**src/rtl/chacha_host_driver.sv**
```systemverilog
// chacha_host_driver: streams a 48-byte load into the ChaCha pin interface, runs it, reads 64 bytes back.
// Optional busy watchdog with sticky error: define CHACHA_DRV_WATCHDOG_EN.
module chacha_host_driver #(
  parameter int LOAD_BYTES = 48,
  parameter int READ_BYTES = 64
`ifdef CHACHA_DRV_WATCHDOG_EN
  ,
  parameter int TIMEOUT = 1023
`endif
) (
  input  logic       clk,
  input  logic       rst,
  input  logic [7:0] in_data,
  input  logic       in_valid,
  output logic       in_ready,
  output logic [7:0] out_data,
  output logic       out_valid,
  input  logic       out_ready,
  output logic [7:0] dev_data_o,
  output logic       dev_wr_o,
  output logic       dev_rd_o,
  output logic       dev_start_o,
  input  logic [7:0] dev_data_i,
  input  logic       dev_busy_i,
  output logic       error
);

  typedef enum logic [3:0] {
    S_IDLE,
    S_LOAD,
    S_STROBE,
    S_START,
    S_WAIT,
    S_RDREQ,
    S_RDCAP,
    S_EMIT
`ifdef CHACHA_DRV_WATCHDOG_EN
    ,
    S_ERR
`endif
  } state_t;

  state_t     state;
  state_t     next;
  logic [5:0] bcnt;
  logic [6:0] rcnt;
  logic       wait_seen;
  logic       in_hs;
  logic       out_hs;

`ifdef CHACHA_DRV_WATCHDOG_EN
  logic [9:0] wcnt;
`endif

  assign in_ready  = !rst && (state == S_IDLE || state == S_LOAD);
  assign out_valid = (state == S_EMIT);
  assign in_hs     = in_valid && in_ready;
  assign out_hs    = out_valid && out_ready;

  always_comb begin
    next = state;
    unique case (state)
      S_IDLE, S_LOAD: begin
        if (in_hs) next = S_STROBE;
      end
      S_STROBE: begin
        if (bcnt + 6'd1 == 6'(LOAD_BYTES)) next = S_START;
        else next = S_LOAD;
      end
      S_START: next = S_WAIT;
      S_WAIT: begin
        // busy is registered in the chip, so the first WAIT cycle is stale
        if (wait_seen && !dev_busy_i) next = S_RDREQ;
`ifdef CHACHA_DRV_WATCHDOG_EN
        else if (wcnt == 10'(TIMEOUT - 1)) next = S_ERR;
`endif
      end
      S_RDREQ: next = S_RDCAP;
      S_RDCAP: next = S_EMIT;
      S_EMIT: begin
        if (out_hs) begin
          if (rcnt + 7'd1 == 7'(READ_BYTES)) next = S_IDLE;
          else next = S_RDREQ;
        end
      end
`ifdef CHACHA_DRV_WATCHDOG_EN
      S_ERR: next = S_ERR;
`endif
      default: next = S_IDLE;
    endcase
  end

  always_ff @(posedge clk) begin
    if (rst) begin
      state       <= S_IDLE;
      bcnt        <= '0;
      rcnt        <= '0;
      wait_seen   <= 1'b0;
      dev_data_o  <= '0;
      out_data    <= '0;
      dev_wr_o    <= 1'b0;
      dev_rd_o    <= 1'b0;
      dev_start_o <= 1'b0;
    end else begin
      state       <= next;
      dev_wr_o    <= (next == S_STROBE);
      dev_rd_o    <= (next == S_RDREQ);
      dev_start_o <= (next == S_START);
      wait_seen   <= (state == S_WAIT);
      if (in_hs) dev_data_o <= in_data;
      if (state == S_IDLE) bcnt <= '0;
      else if (state == S_STROBE) bcnt <= bcnt + 6'd1;
      if (state == S_WAIT) rcnt <= '0;
      else if (out_hs) rcnt <= rcnt + 7'd1;
      if (state == S_RDCAP) out_data <= dev_data_i;
    end
  end

`ifdef CHACHA_DRV_WATCHDOG_EN
  always_ff @(posedge clk) begin
    if (rst) begin
      wcnt  <= '0;
      error <= 1'b0;
    end else begin
      wcnt  <= (state == S_WAIT) ? wcnt + 10'd1 : '0;
      error <= error || (next == S_ERR);
    end
  end
`else
  assign error = 1'b0;
`endif

endmodule

```
**config.mk**
```make
export PLATFORM = asap7
export DESIGN_NAME = chacha_host_driver
export DESIGN_NICKNAME = d
export VERILOG_FILES = /design/src/rtl/chacha_host_driver.sv
export SDC_FILE = /design/constraint.sdc
export NUM_CORES = 1
export LEC_CHECK = 0
export BUFFER_PORTS_ARGS = -buffer_cell BUFx2_ASAP7_75t_R
export CAP_MARGIN = 0
export CORE_MARGIN = 1.5
export CORE_UTILIZATION = 25
export CORNER = TC
export CTS_CLUSTER_DIAMETER = 25
export DETAILED_ROUTE_END_ITERATION = 16
export PLACE_DENSITY_LB_ADDON = 0.12
export SYNTH_ARGS = -nofsm -noshare
export SYNTH_HDL_FRONTEND = slang
export SYNTH_SLANG_ARGS = --single-unit
```
**constraint.sdc**
```tcl
# times in ps, capacitances in fF
create_clock -name clk -period 739 [get_ports clk]
set_clock_uncertainty 10 [all_clocks]
set_input_delay 36.95 -clock clk [delete_from_list [all_inputs] [get_ports clk]]
set_output_delay 36.95 -clock clk [all_outputs]
set_load 10 [all_outputs]
```
**asap7_excerpts/config.mk**
```make
# Excerpt of asap7/config.mk
# A value set with ?= is a default, which the design's own settings replace.
export DONT_USE_CELLS          = *x1p*_ASAP7* *xp*_ASAP7*
export DONT_USE_CELLS          += SDF* ICG*
export IO_PLACER_H             ?= M4
export IO_PLACER_V             ?= M5
export MIN_ROUTING_LAYER       ?= M2
export MIN_CLK_ROUTING_LAYER   ?= M4
export MAX_ROUTING_LAYER       ?= M7
```
**asap7_excerpts/tech.lef**
```lef
# Excerpt of asap7/lef/asap7_tech_1x_201209.lef
LAYER M1
  TYPE ROUTING ;
  DIRECTION VERTICAL ;
  PITCH 0.036 ;
  WIDTH 0.018 ;
END M1
LAYER M2
  TYPE ROUTING ;
  DIRECTION HORIZONTAL ;
  WIDTH 0.018 ;
  PITCH 0.045 0.036 ;
END M2
LAYER M3
  TYPE ROUTING ;
  DIRECTION VERTICAL ;
  PITCH 0.036 ;
  WIDTH 0.018 ;
END M3
LAYER M4
  TYPE ROUTING ;
  DIRECTION HORIZONTAL ;
  PITCH 0.048 ;
  WIDTH 0.024 ;
END M4
LAYER M5
  TYPE ROUTING ;
  DIRECTION VERTICAL ;
  PITCH 0.048 ;
  WIDTH 0.024 ;
END M5
LAYER M6
  TYPE ROUTING ;
  DIRECTION HORIZONTAL ;
  PITCH 0.064 ;
  WIDTH 0.032 ;
END M6
LAYER M7
  TYPE ROUTING ;
  DIRECTION VERTICAL ;
  PITCH 0.064 ;
  WIDTH 0.032 ;
  TYPE ROUTING ;
  DIRECTION VERTICAL ;
END M7
# Excerpt of asap7/lef/asap7sc7p5t_28_R_1x_220121a.lef
SITE asap7sc7p5t
  CLASS CORE ;
  SIZE 0.054 BY 0.270 ;
END asap7sc7p5t
```
**asap7_excerpts/setRC.tcl**
```tcl
# Excerpt of asap7/setRC.tcl
# kohm/um and fF/um, for estimates until the routed wires are extracted.
set_layer_rc -layer M2 -resistance 4.62311E-02 -capacitance 1.84542E-01
set_layer_rc -layer M3 -resistance 3.63251E-02 -capacitance 1.53955E-01
set_layer_rc -layer M4 -resistance 2.03083E-02 -capacitance 1.89434E-01
set_layer_rc -layer M5 -resistance 1.93005E-02 -capacitance 1.71593E-01
set_layer_rc -layer M6 -resistance 1.18619E-02 -capacitance 1.76146E-01
set_layer_rc -layer M7 -resistance 1.25311E-02 -capacitance 1.47030E-01
set_wire_rc -signal -resistance 3.23151E-02 -capacitance 1.73323E-01
set_wire_rc -clock -resistance 5.13971E-02 -capacitance 1.44549E-01
```
**asap7_excerpts/cells.lib**
```liberty
/* Excerpt of the cell library that the flow read, with its values unchanged. Cells: for some kinds
   of gate, the type with the most total area after synthesis of the first run. It also covers part
   of the worst setup path after layout of the first run. Some of that path's arcs have their delay
   table, in full. All files have the units and conditions of the first. Everything else is left
   out. */
/* asap7/lib/NLDM/asap7sc7p5t_INVBUF_RVT_TT_nldm_220122.lib.gz */
library (asap7sc7p5t_INVBUF_RVT_TT_nldm_211120) {
  delay_model : table_lookup;
  capacitive_load_unit (1,ff);
  leakage_power_unit : "1pW";
  time_unit : "1ps";
  voltage_unit : "1V";
  nom_temperature : 25;
  nom_voltage : 0.7;
  operating_conditions (PVT_0P7V_25C) {
    process : 1;
    temperature : 25;
    voltage : 0.7;
  }
  cell (INVx1_ASAP7_75t_R) {
    area : 0.04374;
    leakage_power () {
      value : 51.1588;
    }
    pin (Y) {
      direction : output;
      function : "!A";
      max_capacitance : 46.08;
    }
    pin (A) {
      direction : input;
      capacitance : 0.619928;
    }
  }
}
/* asap7/lib/NLDM/asap7sc7p5t_SEQ_RVT_TT_nldm_220123.lib */
library (asap7sc7p5t_SEQ_RVT_TT_nldm_220123) {
  cell (DFFHQNx1_ASAP7_75t_R) {
    area : 0.2916;
    leakage_power () {
      value : 229.737;
    }
    pin (QN) {
      direction : output;
      function : "IQN";
      max_capacitance : 46.08;
    }
    pin (CLK) {
      direction : input;
      capacitance : 0.474736;
    }
    pin (D) {
      direction : input;
      capacitance : 0.558822;
    }
    ff (IQN,IQNN) {
      clocked_on : "CLK";
      next_state : "!D";
    }
  }
}
/* asap7/lib/NLDM/asap7sc7p5t_SIMPLE_RVT_TT_nldm_211120.lib.gz */
library (asap7sc7p5t_SIMPLE_RVT_TT_nldm_211120) {
  lu_table_template (delay_template_7x7_x1) {
    variable_1 : input_net_transition;
    variable_2 : total_output_net_capacitance;
  }
  cell (NAND2x1_ASAP7_75t_R) {
    area : 0.08748;
    leakage_power () {
      value : 91.2355;
    }
    pin (Y) {
      direction : output;
      function : "(!A) + (!B)";
      max_capacitance : 46.08;
    }
    pin (A) {
      direction : input;
      capacitance : 0.990183;
    }
    pin (B) {
      direction : input;
      capacitance : 0.990331;
    }
  }
  cell (NAND2x2_ASAP7_75t_R) {
    area : 0.1458;
    pin (Y) {
      direction : output;
      function : "(!A) + (!B)";
      max_capacitance : 92.16;
      timing () {
        related_pin : "B";
        timing_sense : negative_unate;
        timing_type : combinational;
        cell_fall (delay_template_7x7_x1) {
          index_1 ("5, 10, 20, 40, 80, 160, 320");
          index_2 ("1.44, 2.88, 5.76, 11.52, 23.04, 46.08, 92.16");
          values ( \
            "6.6907, 8.81824, 12.998, 21.2762, 37.8452, 70.8431, 136.907", \
            "8.28015, 10.4692, 14.6821, 22.9604, 39.4887, 72.4821, 138.552", \
            "10.3667, 13.2746, 17.8812, 26.0806, 42.7069, 75.7396, 141.691", \
            "13.0418, 17.0663, 23.338, 32.9277, 49.4609, 82.2981, 148.243", \
            "16.1875, 21.5632, 30.1308, 43.3229, 62.8955, 95.7651, 161.889", \
            "19.5109, 26.8865, 38.7054, 56.6255, 83.0097, 122.877, 189.065", \
            "21.7025, 32.0302, 47.9906, 72.6383, 109.152, 162.403, 242.43" \
          );
        }
      }
    }
    pin (A) {
      direction : input;
      capacitance : 1.92205;
    }
    pin (B) {
      direction : input;
      capacitance : 2.03952;
    }
  }
  cell (NOR2x1_ASAP7_75t_R) {
    area : 0.08748;
    pin (Y) {
      direction : output;
      function : "(!A * !B)";
      max_capacitance : 46.08;
      timing () {
        related_pin : "B";
        timing_sense : negative_unate;
        timing_type : combinational;
        cell_rise (delay_template_7x7_x1) {
          index_1 ("5, 10, 20, 40, 80, 160, 320");
          index_2 ("0.72, 1.44, 2.88, 5.76, 11.52, 23.04, 46.08");
          values ( \
            "8.21993, 11.1629, 16.8677, 28.0452, 50.4656, 95.2178, 184.709", \
            "9.71345, 12.7294, 18.3724, 29.6078, 52.0548, 96.8005, 186.4", \
            "12.2779, 15.8252, 21.623, 32.8967, 55.2697, 99.886, 189.438", \
            "15.6756, 20.4139, 27.8606, 39.4473, 61.8779, 106.531, 195.971", \
            "19.9003, 26.358, 36.3008, 51.8688, 75.5422, 120.47, 208.914", \
            "25.2662, 33.8815, 47.4124, 68.0857, 99.8104, 147.629, 237.408", \
            "31.9081, 43.0836, 61.2083, 89.1961, 132.093, 195.567, 292.277" \
          );
        }
      }
    }
    pin (A) {
      direction : input;
      capacitance : 1.00136;
    }
    pin (B) {
      direction : input;
      capacitance : 1.01718;
    }
  }
  cell (OR2x2_ASAP7_75t_R) {
    area : 0.08748;
    pin (Y) {
      direction : output;
      function : "(A) + (B)";
      max_capacitance : 92.16;
      timing () {
        related_pin : "B";
        timing_sense : positive_unate;
        timing_type : combinational;
        cell_fall (delay_template_7x7_x1) {
          index_1 ("5, 10, 20, 40, 80, 160, 320");
          index_2 ("1.44, 2.88, 5.76, 11.52, 23.04, 46.08, 92.16");
          values ( \
            "22.7402, 26.1801, 31.8515, 41.8772, 60.9155, 98.477, 173.418", \
            "24.0987, 27.5225, 33.2169, 43.2571, 62.3079, 99.8879, 174.817", \
            "27.3217, 30.7461, 36.4453, 46.491, 65.5452, 103.114, 178.033", \
            "33.2661, 36.7419, 42.4701, 52.54, 71.5134, 109.112, 184.046", \
            "41.655, 45.286, 51.1951, 61.4608, 80.6826, 118.15, 193.069", \
            "53.1033, 57.0376, 63.2255, 73.6393, 92.5639, 130.781, 205.428", \
            "68.0405, 72.4828, 79.3239, 90.0236, 109.318, 146.76, 221.716" \
          );
        }
      }
    }
    pin (A) {
      direction : input;
      capacitance : 0.506717;
    }
    pin (B) {
      direction : input;
      capacitance : 0.520764;
    }
  }
}
```
# Yosys cells after proc, flatten, opt, wreduce, memory -nomap -nowiden
# Index checks and enable logic that the tools add are counted.
word_totals:
  input_bits: 21
  wordCells: 40
  out_inout_bits: 22
  reg_bits: 37
classes:
  n_reduce_logical: 11
  n_eq_ne: 12
  addsub: 2
  muxes: 6
ops:
  columns: ["op", "count"]
  rows:
  - ["$pmux W4 S7", 1]
  - ["$eq A4 B3 Y1 const B", 5]
  - ["$eq A4 B2 Y1 const B", 4]
  - ["$mux W4", 3]
  - ["$add A7 B1 Y7 const B", 1]
  - ["$eq A7 B7 Y1 const B", 1]
  - ["$add A6 B1 Y6 const B", 1]
  - ["$eq A6 B6 Y1 const B", 1]
  - ["$reduce_or A2 Y1", 3]
  - ["$eq A4 B1 Y1 const B", 1]
  - ["$logic_and A1 B1 Y1", 4]
  - ["$logic_not A4 Y1", 1]
  - ["$mux W3", 1]
  - ["$logic_not A1 Y1", 2]
  - ["$mux W2", 1]
  - ["$logic_or A1 B1 Y1", 1]

# Depth between registers and ports, before layout
# Gate-level depths: netlist of the first run.
depth:
  word_depth: 7
  ltp_mapped: 7
  depth_no_buf: 5

# Worst setup path before layout of the first run
# Ideal clock, no wire load.
synth_timing:
  kind: "register to register"
  from: "reg state[2]"
  to: "reg dev_rd_o"
  n_path_buf: 1
  setup_ps: 20.1
  setup_slack_ps: 469.4
  arrival_ps: 239.5
  path_stages_with_launch: 6
  t_required_ps: 708.9
  period_less_slack_ps: 269.6
  path_cell_list: "DFFHQNx1 -> NOR3x1 -> NAND2x1 -> OA211x2 -> BUFx2 -> AND3x2"
synth_between:
  elab_cells_between_ends: 18
  cone_classes: "eq/ne (8); mux (4); reduce/logical (6)"
synth_rtl:
  columns: ["item", "line_no", "source"]
  rows:
  - ["start, declared", "43", "state_t state;"]
  - ["start signal, assigned", "105", "state <= next;"]
  - ["$eq A4 B3 Y1 *", "56", "assign out_valid = (state == S_EMIT);"]
  - ["net out_valid", "17", "output logic out_valid,"]
  - ["$logic_and A1 B1 Y1", "58", "assign out_hs = out_valid && out_ready;"]
  - ["$mux W4", "81", "if (out_hs) begin"]
  - ["$pmux W4 S7 *", "62", "unique case (state)"]
  - ["$eq A4 B3 Y1 *", "107", "dev_rd_o <= (next == S_RDREQ);"]
  - ["end signal, assigned", "107", null]
  - ["end, declared", "21", "output logic dev_rd_o,"]
# The timed path passes the listed nets; every way through them passes the cells marked *.
# A chain may end at the register's enable or synchronous reset.

# Final worst setup path of the first run
layout_timing:
  from: "reg state[2]"
  to: "reg state[1]"
layout_between:
  elab_chain_cells: 6
  elab_cells_between_ends: 16
  cone_classes: "eq/ne (7); mux (3); reduce/logical (6)"
layout_rtl:
  columns: ["item", "line_no", "source"]
  rows:
  - ["$eq A4 B1 Y1 / $logic_not A4 Y1 (equally long branches)", "55, 62", null]
  - ["$logic_or A1 B1 Y1", "55", "assign in_ready = !rst && (state == S_IDLE || state == S_LOAD);"]
  - ["$logic_and A1 B1 Y1", "55", null]
  - ["$logic_and A1 B1 Y1", "57", "assign in_hs = in_valid && in_ready;"]
  - ["$mux W4", "64", "if (in_hs) next = S_STROBE;"]
  - ["$pmux W4 S7 *", "62", null]
# Mark *: on every way between the ends. The rest lies on a longest branch, timed or not.

# The excerpt's cells in the synthesized netlist of the first run
synth_cell_usage:
  columns: ["cell_type", "count", "area_um2"]
  rows:
  - ["DFFHQNx1", 36, 10.498]
  - ["INVx1", 41, 1.793]
  - ["NAND2x1", 14, 1.225]
  - ["NOR2x1", 4, 0.350]
  - ["NAND2x2", 1, 0.146]
  - ["OR2x2", 1, 0.087]
  - ["types not in the excerpt (23)", 87, 8.704]
  - ["total", 184, 22.803]

# Slew, load and delay along the final worst setup path of the first run
# With extracted wires. A load is pins plus wire; the timer also models wire resistance, so a delay can differ from the table's value at that load.
layout_launch:
  kind: "register to register"
  launch_clk_at_ps: 52.3
layout_path_arcs:
  columns: ["cell_type", "pins", "edges", "wire_delay_in_ps", "input_slew_ps", "load_fF", "arc_delay_ps", "out_arrival_ps"]
  rows:
  - ["DFFHQNx1", "CLK->QN", "rise->rise", 0.0, 33.8, 11.06, 102.5, 154.7]
  - ["NAND2x2", "B->Y", "rise->fall", 2.3, 110.4, 4.43, 28.6, 185.7]
  - ["OR5x1", "E->Y", "fall->fall", 0.4, 38.3, 3.09, 63.9, 250.0]
  - ["OR2x2", "B->Y", "fall->fall", 0.3, 34.5, 3.07, 35.4, 285.6]
  - ["OA33x2", "A3->Y", "fall->fall", 0.2, 17.3, 2.18, 44.8, 330.6]
  - ["NOR2x1", "B->Y", "fall->rise", 0.3, 19.9, 0.60, 11.7, 342.5]
layout_capture:
  arrival_ps: 342.6
  t_required_ps: 768.1
  setup_slack_ps: 425.5

==> summary.md, run 1 <==
| Metric | Value |
|---|---|
| Reg-to-reg critical path endpoint | `state[1]$_SDFF_PP0_` |
| Post-Syn Nets | `205` |
| Post-synthesis to final-layout area growth | `29.16%` |
| Number of rows in the core area | `34` |
| Skew-Pair Late Insertion Delay | `54 ps` |
| Maximum number of pins on one net before global-route repair | `18` |
| Endpoint arrival time on the critical path | `343 ps` |
| Slack of the worst reg-to-reg path | `425 ps` |
| Cts repair resizes | `0` |
| Top fanout value on the critical path | `13` |
| Period Utilization, post-route | `42.42%` |
| Number of buffers on the longest clock path | `2` |
| Yosys reg bits | `36` |
| CP Class | `reg -> reg` |
| Post-CTS Setup Repair Bufs | `0` |
| Total vias in the final route | `1668` |
| Adder-cell share of the synthesized area | `0%` |
| Sequential share of power | `51.9%` |
| Max-Cap Viols | `0` |
| Library cell contributing the largest single delay on the critical path | `DFFHQNx1_ASAP7_75t_R` |
| Portion of total power attributed to the clock network | `34.5%` |
| Num Clock Sinks | `36` |
| Fmax achieved | `3190 MHz` |
| First-pass detailed-route iteration total | `2` |
| Synthesized-area fraction occupied by ao, oa, aoi and oai cells | `13.87%` |
| Wire length of the first global-routing pass | `725 um` |
| Number of DRC markers after the initial detailed-route iteration | `61` |
| Actual transition at the worst max-transition pin | `134.5 ps` |
| Leakage power of the design | `26.34 nW` |
| CP Cell Sequence | `NAND2x2 -> OR5x1 -> OR2x2 -> OA33x2 -> NOR2x1` |
| Wirelength, routed | `445 um` |
| Per-instance average area after synthesis | `0.1239 um^2` |
| Type of the tightest min-delay check | `in -> reg` |
| Post-synthesis cell type count | `29` |
| Fraction of the yosys area taken by sequential cells | `46.04%` |
| XOR/XNOR share of the synthesized area | `3.581%` |
| Final RePlAce weighted congestion | `0.4945` |
| Final cell count without fillers | `313` |
| Hold EP | `dev_data_o[3]$_SDFFE_PP0P_` |
| Internal power | `0.08587 mW` |
| Area fraction in and, or, nand and nor cells after synthesis | `24.87%` |
| Total Power | `0.1158 mW` |
| Average routed wire per standard cell | `1.422 um` |
| DPL Wire Length | `323.8 um` |
| Via count of the first global-routing pass | `1585` |
| Worst max-slew margin expressed relative to the limit | `57.98%` |
| Count of warnings emitted by yosys | `1` |
| Count of buffers from port buffering | `41` |
| Worst hold-check slack | `5.507 ps` |
| RSZ-0062 raised after global routing | `no` |
| Hold-critical path depth | `3` |
| Most instantiated flip-flop cell in the synthesis netlist | `DFFHQNx1_ASAP7_75t_R` |
| Number of diodes added for antenna fixing | `0` |
| VDD IR-drop max | `0.7476 mV` |
| Global-route congestion overflow total | `0` |
| FFs w/ async S/R, synth | `0%` |
| Net switching power figure | `0.02994 mW` |
| Total core area | `87.25 um^2` |
| Share of total power consumed by net switching | `25.85%` |
| Synth top area share | `46.04%` |
| Die area | `157.5 um^2` |
| Utilization after layout | `33.76%` |
| Final setup violation count | `0` |
| Cell Area, Synth | `22.80 um^2` |
| ANT nets after route | `0` |
| Largest stage delay, worst path | `102 ps` |
| Number of remaining DRC errors | `0` |
| Hold-fix buffers at CTS | `14` |
| Dominant combinational cell family by area after synthesis | `simple AND/OR/NAND/NOR gates` |
| Combinational group share of total power | `13.6%` |
| Launch instance of the worst register-to-register path | `state[2]$_SDFF_PP0_` |
| Status | `completed` |
| Final hold violation count | `0` |
| Share of post-route cells with drive strength above 1 | `41.22%` |
| Net total in the final layout | `265` |
| H-tree depth | `2` |
| Final total negative setup slack | `0 ps` |
| Type of element capturing the critical path | `register` |
| Top-level port count | `43` |
| Number of cells in the design after placement | `283` |
| Initial cell density of the core | `26.14%` |
| Die Span X | `12.55 um` |
| Via density per instance | `5.329` |
| Most area-hungry cell type in the Yosys netlist | `DFFHQNx1_ASAP7_75t_R` |
| Clock-pin slew on the worst setup and hold paths | `36 ps` |
| Hold path startpoint | `in_data[3]` |
| Number of buffers created by CTS | `5` |
| Global router's overall resource usage | `3.509%` |
| Gate count of the mapped netlist | `184` |
| Startpoint type of the worst setup path | `register` |
| Length in cells of the worst reg-to-reg path | `5` |
| P per Cell Area | `3933 nW/um^2` |
| Data required, critical path | `768 ps` |
| Die boundary height | `12.55 um` |
| Clock Tree Root | `BUFx2_ASAP7_75t_R` |
| Final Critical Period | `313.5 ps` |
| CTS tree | `built` |
| Final count of pins violating max slew | `0` |
| Top cells by area, synth | `DFFHQNx1_ASAP7_75t_R 46%, INVx1_ASAP7_75t_R 7.9%, NAND2x1_ASAP7_75t_R 5.4%` |
## per-layer routing
metal,wire length (um),vias to the layer above,track usage [%]
M1,-,709,-
M2,194,844,7.526
M3,192,68,6.078
M4,22,47,1.505
M5,35,0,2.231
M6,0,0,0
M7,0,-,0
## cell type report
cell class | instances | area [um^2]
Fill cell | 446 | 57.80
Sequential cell | 36 | 10.50
Multi-Input combinational cell | 96 | 9.652
Timing Repair Buffer | 63 | 4.593
Tap cell | 68 | 1.983
Inverter | 41 | 1.793
Clock buffer | 8 | 0.8894
Tie cell | 1 | 0.04374
## how the worst max path moves through the flow
| stage | startpoint | end | slack, ps | depth (start not counted) |
|---|---|---|---|---|
| final | state[2]$_SDFF_PP0_ | state[1]$_SDFF_PP0_ | 425 | 5 |
| after global routing | state[2]$_SDFF_PP0_ | state[1]$_SDFF_PP0_ | 418 | 5 |
| after CTS | state[2]$_SDFF_PP0_ | state[1]$_SDFF_PP0_ | 425 | 5 |
| after detailed placement | state[2]$_SDFF_PP0_ | state[1]$_SDFF_PP0_ | 429 | 5 |
| after global placement | state[2]$_SDFF_PP0_ | state[1]$_SDFF_PP0_ | 426 | 5 |
| after floorplan | state[2]$_SDFF_PP0_ | dev_rd_o$_SDFF_PP0_ | 469 | 5 |
## placed cells by master, fill, tap and decap left out, drive strengths merged, types with 2 or more instances in the layout
cell and count:
BUF 71, AND2 9, NAND2 15, INV 41, XNOR2 2, XOR2 3, OR4 5, NOR2 4
OA211 10, AO21 12, OR3 12, AND3 9, AND4 2, OR5 3, DFFHQN 36, OA21 3
## power by group through the flow
stage,Sequential [mW],Clock [mW],Combinational (mW)
after floorplan,0.0622,0,0.0110
after CTS,0.0601,0.0411,0.0153
after global routing,0.0601,0.0432,0.0166
final,0.0601,0.0400,0.0158
after global placement,0.0627,0,0.0140
after detailed placement,0.0627,0,0.0140
## cells in the mapped netlist (all sizes together) (2+ instances only)
library cell and n:
AND2 9, AND3 9, AND4 2, AO21 12
BUF 10, DFFHQN 36, INV 41, NAND2 15
NOR2 4, OA21 3, OA211 10, OR3 12
OR4 5, OR5 3, XNOR2 2, XOR2 3
## kinds of logic (layout without fill, tap and decap cells)
family / count (synthesis) / count (layout)
AOI/OAI and AO/OA: 30 / 30
and+or+nand+nor: 61 / 61
xor gates and xnor gates: 5 / 5
DFF: 36 / 36
other: 1 / 1
buffers and inverters: 51 / 112
## stage by stage
step	worst slack [ps]	instance area, um^2
after detailed placement	428.8	26.96
after CTS	424.6	28.87
final	425.5	29.45
after floorplan	469.4	22.80
after global routing	417.8	29.45
after global placement	426.1	26.96
## flip-flops by register name, summed over array words and instances (netlist names)
signal	flops
dev_start_o	1
rcnt	7
wait_seen	1
dev_data_o	8
bcnt	6
state	3
dev_wr_o	1
out_data	8
dev_rd_o	1
## worst max-delay path: cells and delay by family (launching register included)
kind	cells	cell delay, ps
AND/OR/NAND/NOR	4	140
flip-flops	1	102
AO/OA/AOI/OAI	1	45
No activity file was read; power rests on OpenSTA's default activity.
==> run 2, diff against run 1 <==
==> constraint.sdc (replaced) <==
# times in ps, capacitances in fF
create_clock -name clk -period 290 [get_ports clk]
set_clock_uncertainty 10 [all_clocks]
set_input_delay 14.5 -clock clk [delete_from_list [all_inputs] [get_ports clk]]
set_output_delay 14.5 -clock clk [all_outputs]
set_load 10 [all_outputs]
==> summary.md, run 2 (synthesized netlist as in run 1, its figures left out) <==
| Metric | Value |
|---|---|
| Status | `completed` |
| Endpoint arrival time on the critical path | `316 ps` |
| Actual transition at the worst max-transition pin | `65.91 ps` |
| Cell family with most CP delay | `simple AND/OR/NAND/NOR gates` |
| Maximum number of pins on one net before global-route repair | `18` |
| Clock-pin slew on the worst setup and hold paths | `41 ps` |
| Most frequent cells in the layout | `91 x BUFx2_ASAP7_75t_R, 41 x INVx1_ASAP7_75t_R, 36 x DFFHQNx1_ASAP7_75t_R, 14 x NAND2x1_ASAP7_75t_R` |
| Average routed wire per standard cell | `1.397 um` |
| Total Power | `0.3464 mW` |
| Via density per instance | `5.125` |
| Wire length of the first global-routing pass | `776 um` |
| Skew-Pair Late Insertion Delay | `55 ps` |
| Period Utilization, post-route | `95.58%` |
| CP Cell Sequence | `OR5x1 -> OR2x2 -> OA33x2 -> NOR2x1 -> BUFx2` |
| Leakage power of the design | `30.15 nW` |
| Number of remaining DRC errors | `0` |
| Die boundary height | `12.55 um` |
| Type of element capturing the critical path | `register` |
| Number of buffers on the longest clock path | `2` |
| VDD IR-drop max | `1.873 mV` |
| Post-synthesis to final-layout area growth | `41.18%` |
| Utilization after layout | `36.90%` |
| Startpoint type of the worst setup path | `register` |
| Final total negative setup slack | `0 ps` |
| ANT nets after route | `0` |
| Final RePlAce weighted congestion | `0.4916` |
| Combinational group share of total power | `14.0%` |
| Final setup violation count | `0` |
| Top fanout value on the critical path | `9` |
| Number of diodes added for antenna fixing | `0` |
| Global-route congestion overflow total | `0` |
| Clock Tree Root | `BUFx2_ASAP7_75t_R` |
| Net switching power figure | `0.08663 mW` |
| Number of buffers created by CTS | `5` |
| Final count of pins violating max slew | `0` |
| Number of DRC markers after the initial detailed-route iteration | `25` |
| CTS tree | `built` |
| RSZ-0062 raised after global routing | `no` |
| Fmax achieved | `3608 MHz` |
| Largest stage delay, worst path | `84 ps` |
| Die area | `157.5 um^2` |
| CP Class | `reg -> reg` |
| Internal power | `0.2598 mW` |
| Sequential share of power | `43.9%` |
| Initial cell density of the core | `26.14%` |
| Wirelength, routed | `479 um` |
| Die Span X | `12.55 um` |
| Number of rows in the core area | `34` |
| Worst max-slew margin expressed relative to the limit | `79.40%` |
| P per Cell Area | `10760 nW/um^2` |
| Largest registers | `dev_data_o (8), out_data (8), rcnt (7)` |
| Hold-critical path depth | `5` |
| Area occupied by multi-input gates | `9.652 um^2` |
| M4 routed wirelength | `24 um` |
| Share of post-route cells with drive strength above 1 | `47.64%` |
| Num Clock Sinks | `36` |
| Share of total power consumed by net switching | `25.01%` |
| WL M2 | `204 um` |
| Total vias in the final route | `1758` |
| Type of the tightest min-delay check | `in -> reg` |
| Portion of total power attributed to the clock network | `42.0%` |
| H-tree depth | `2` |
| Count of buffers from port buffering | `41` |
| Most common cell after layout, fill and taps aside | `BUFx2_ASAP7_75t_R` |
| Length in cells of the worst reg-to-reg path | `5` |
| M3 routed WL | `213 um` |
| Data required, critical path | `329 ps` |
| Total core area | `87.25 um^2` |
| Slack of the worst reg-to-reg path | `13 ps` |
| DPL Wire Length | `335.5 um` |
| Final hold violation count | `0` |
| First-pass detailed-route iteration total | `3` |
| Max-Cap Viols | `0` |
| Via count of the first global-routing pass | `1745` |
| Top-level port count | `43` |
| Global router's overall resource usage | `3.770%` |
| Number of buffers and inverters on the critical path | `1` |
| Net total in the final layout | `295` |
| WP depth | `5` |
| FF/Latch Area | `10.50 um^2` |
| Library cell contributing the largest single delay on the critical path | `DFFHQNx1_ASAP7_75t_R` |
| Final Critical Period | `277.2 ps` |
| Final-layout fill cell count | `480` |
## run 2: changes by cell type in the layout (fill, tap and decap cells not counted)
cell                change
BUFx4f_ASAP7_75t_R      -1
BUFx24_ASAP7_75t_R      +2
INVx5_ASAP7_75t_R       +1
BUFx2_ASAP7_75t_R      +23
BUFx10_ASAP7_75t_R      -2
BUFx3_ASAP7_75t_R       +7
## run 2: layout make-up
cell class | instances | share of cell area, %
inverters | 41 | 5.571
flip-flops and latches | 36 | 32.61
tie cells | 1 | 0.1359
repair buffers | 93 | 21.38
multi-input cells | 96 | 29.98
clock buffers | 7 | 3.850
well taps | 68 | 6.159
clock inverters | 1 | 0.3170
## run 2: per-layer routing
| metal | GRT usage (%) | vias up | part of all wire, % |
|---|---|---|---|
| M7 | 0 | - | 0 |
| M6 | 0 | 0 | 0 |
| M5 | 2.129 | 0 | 7.7 |
| M4 | 1.406 | 41 | 5.0 |
| M3 | 6.847 | 70 | 44 |
| M2 | 8.152 | 879 | 43 |
| M1 | - | 768 | - |
## run 2: timing repair
item / CTS / global route
hold buffers: 45 / 0
resized for setup: 0 / 0
setup buffers: 0 / 0
hold endpoints to repair: 22 / 0
## run 2: power groups by stage
stage | clock network, mW | logic (mW) | registers, mW
6_report | 0.146 | 0.0487 | 0.152
5_1_grt | 0.151 | 0.0511 | 0.152
4_1_cts | 0.147 | 0.0489 | 0.152
3_5_place_dp | 0 | 0.0380 | 0.159
3_3_place_gp | 0 | 0.0383 | 0.159
2_1_floorplan | 0 | 0.0279 | 0.158
## run 2: worst paths after layout
path | endpoint | from
worst max register to register | state[1]$_SDFF_PP0_ | state[1]$_SDFF_PP0_
worst min-delay path | rcnt[0]$_SDFFE_PP0P_ | out_ready
worst min register to register | bcnt[2]$_SDFFE_PP0P_ | bcnt[2]$_SDFFE_PP0P_
worst max-delay path | state[1]$_SDFF_PP0_ | state[1]$_SDFF_PP0_
## run 2: metrics by stage
step	setup WS, ps	instances	instance area (um^2)	hold slack (ps)
after floorplan	20.38	184	22.80	12.70
after CTS	14.39	343	32.19	4.051
final	12.81	343	32.19	5.394
after global placement	23.83	290	27.57	29.28
after detailed placement	22.65	290	27.57	29.61
after global routing	5.764	343	32.19	4.575
## run 2: tightest hold or removal path, stage by stage
cell	delay, ps
BUFx2_ASAP7_75t_R	15
BUFx2_ASAP7_75t_R	20
NAND2x1_ASAP7_75t_R	17
NAND2x1_ASAP7_75t_R	9
AND3x1_ASAP7_75t_R	16
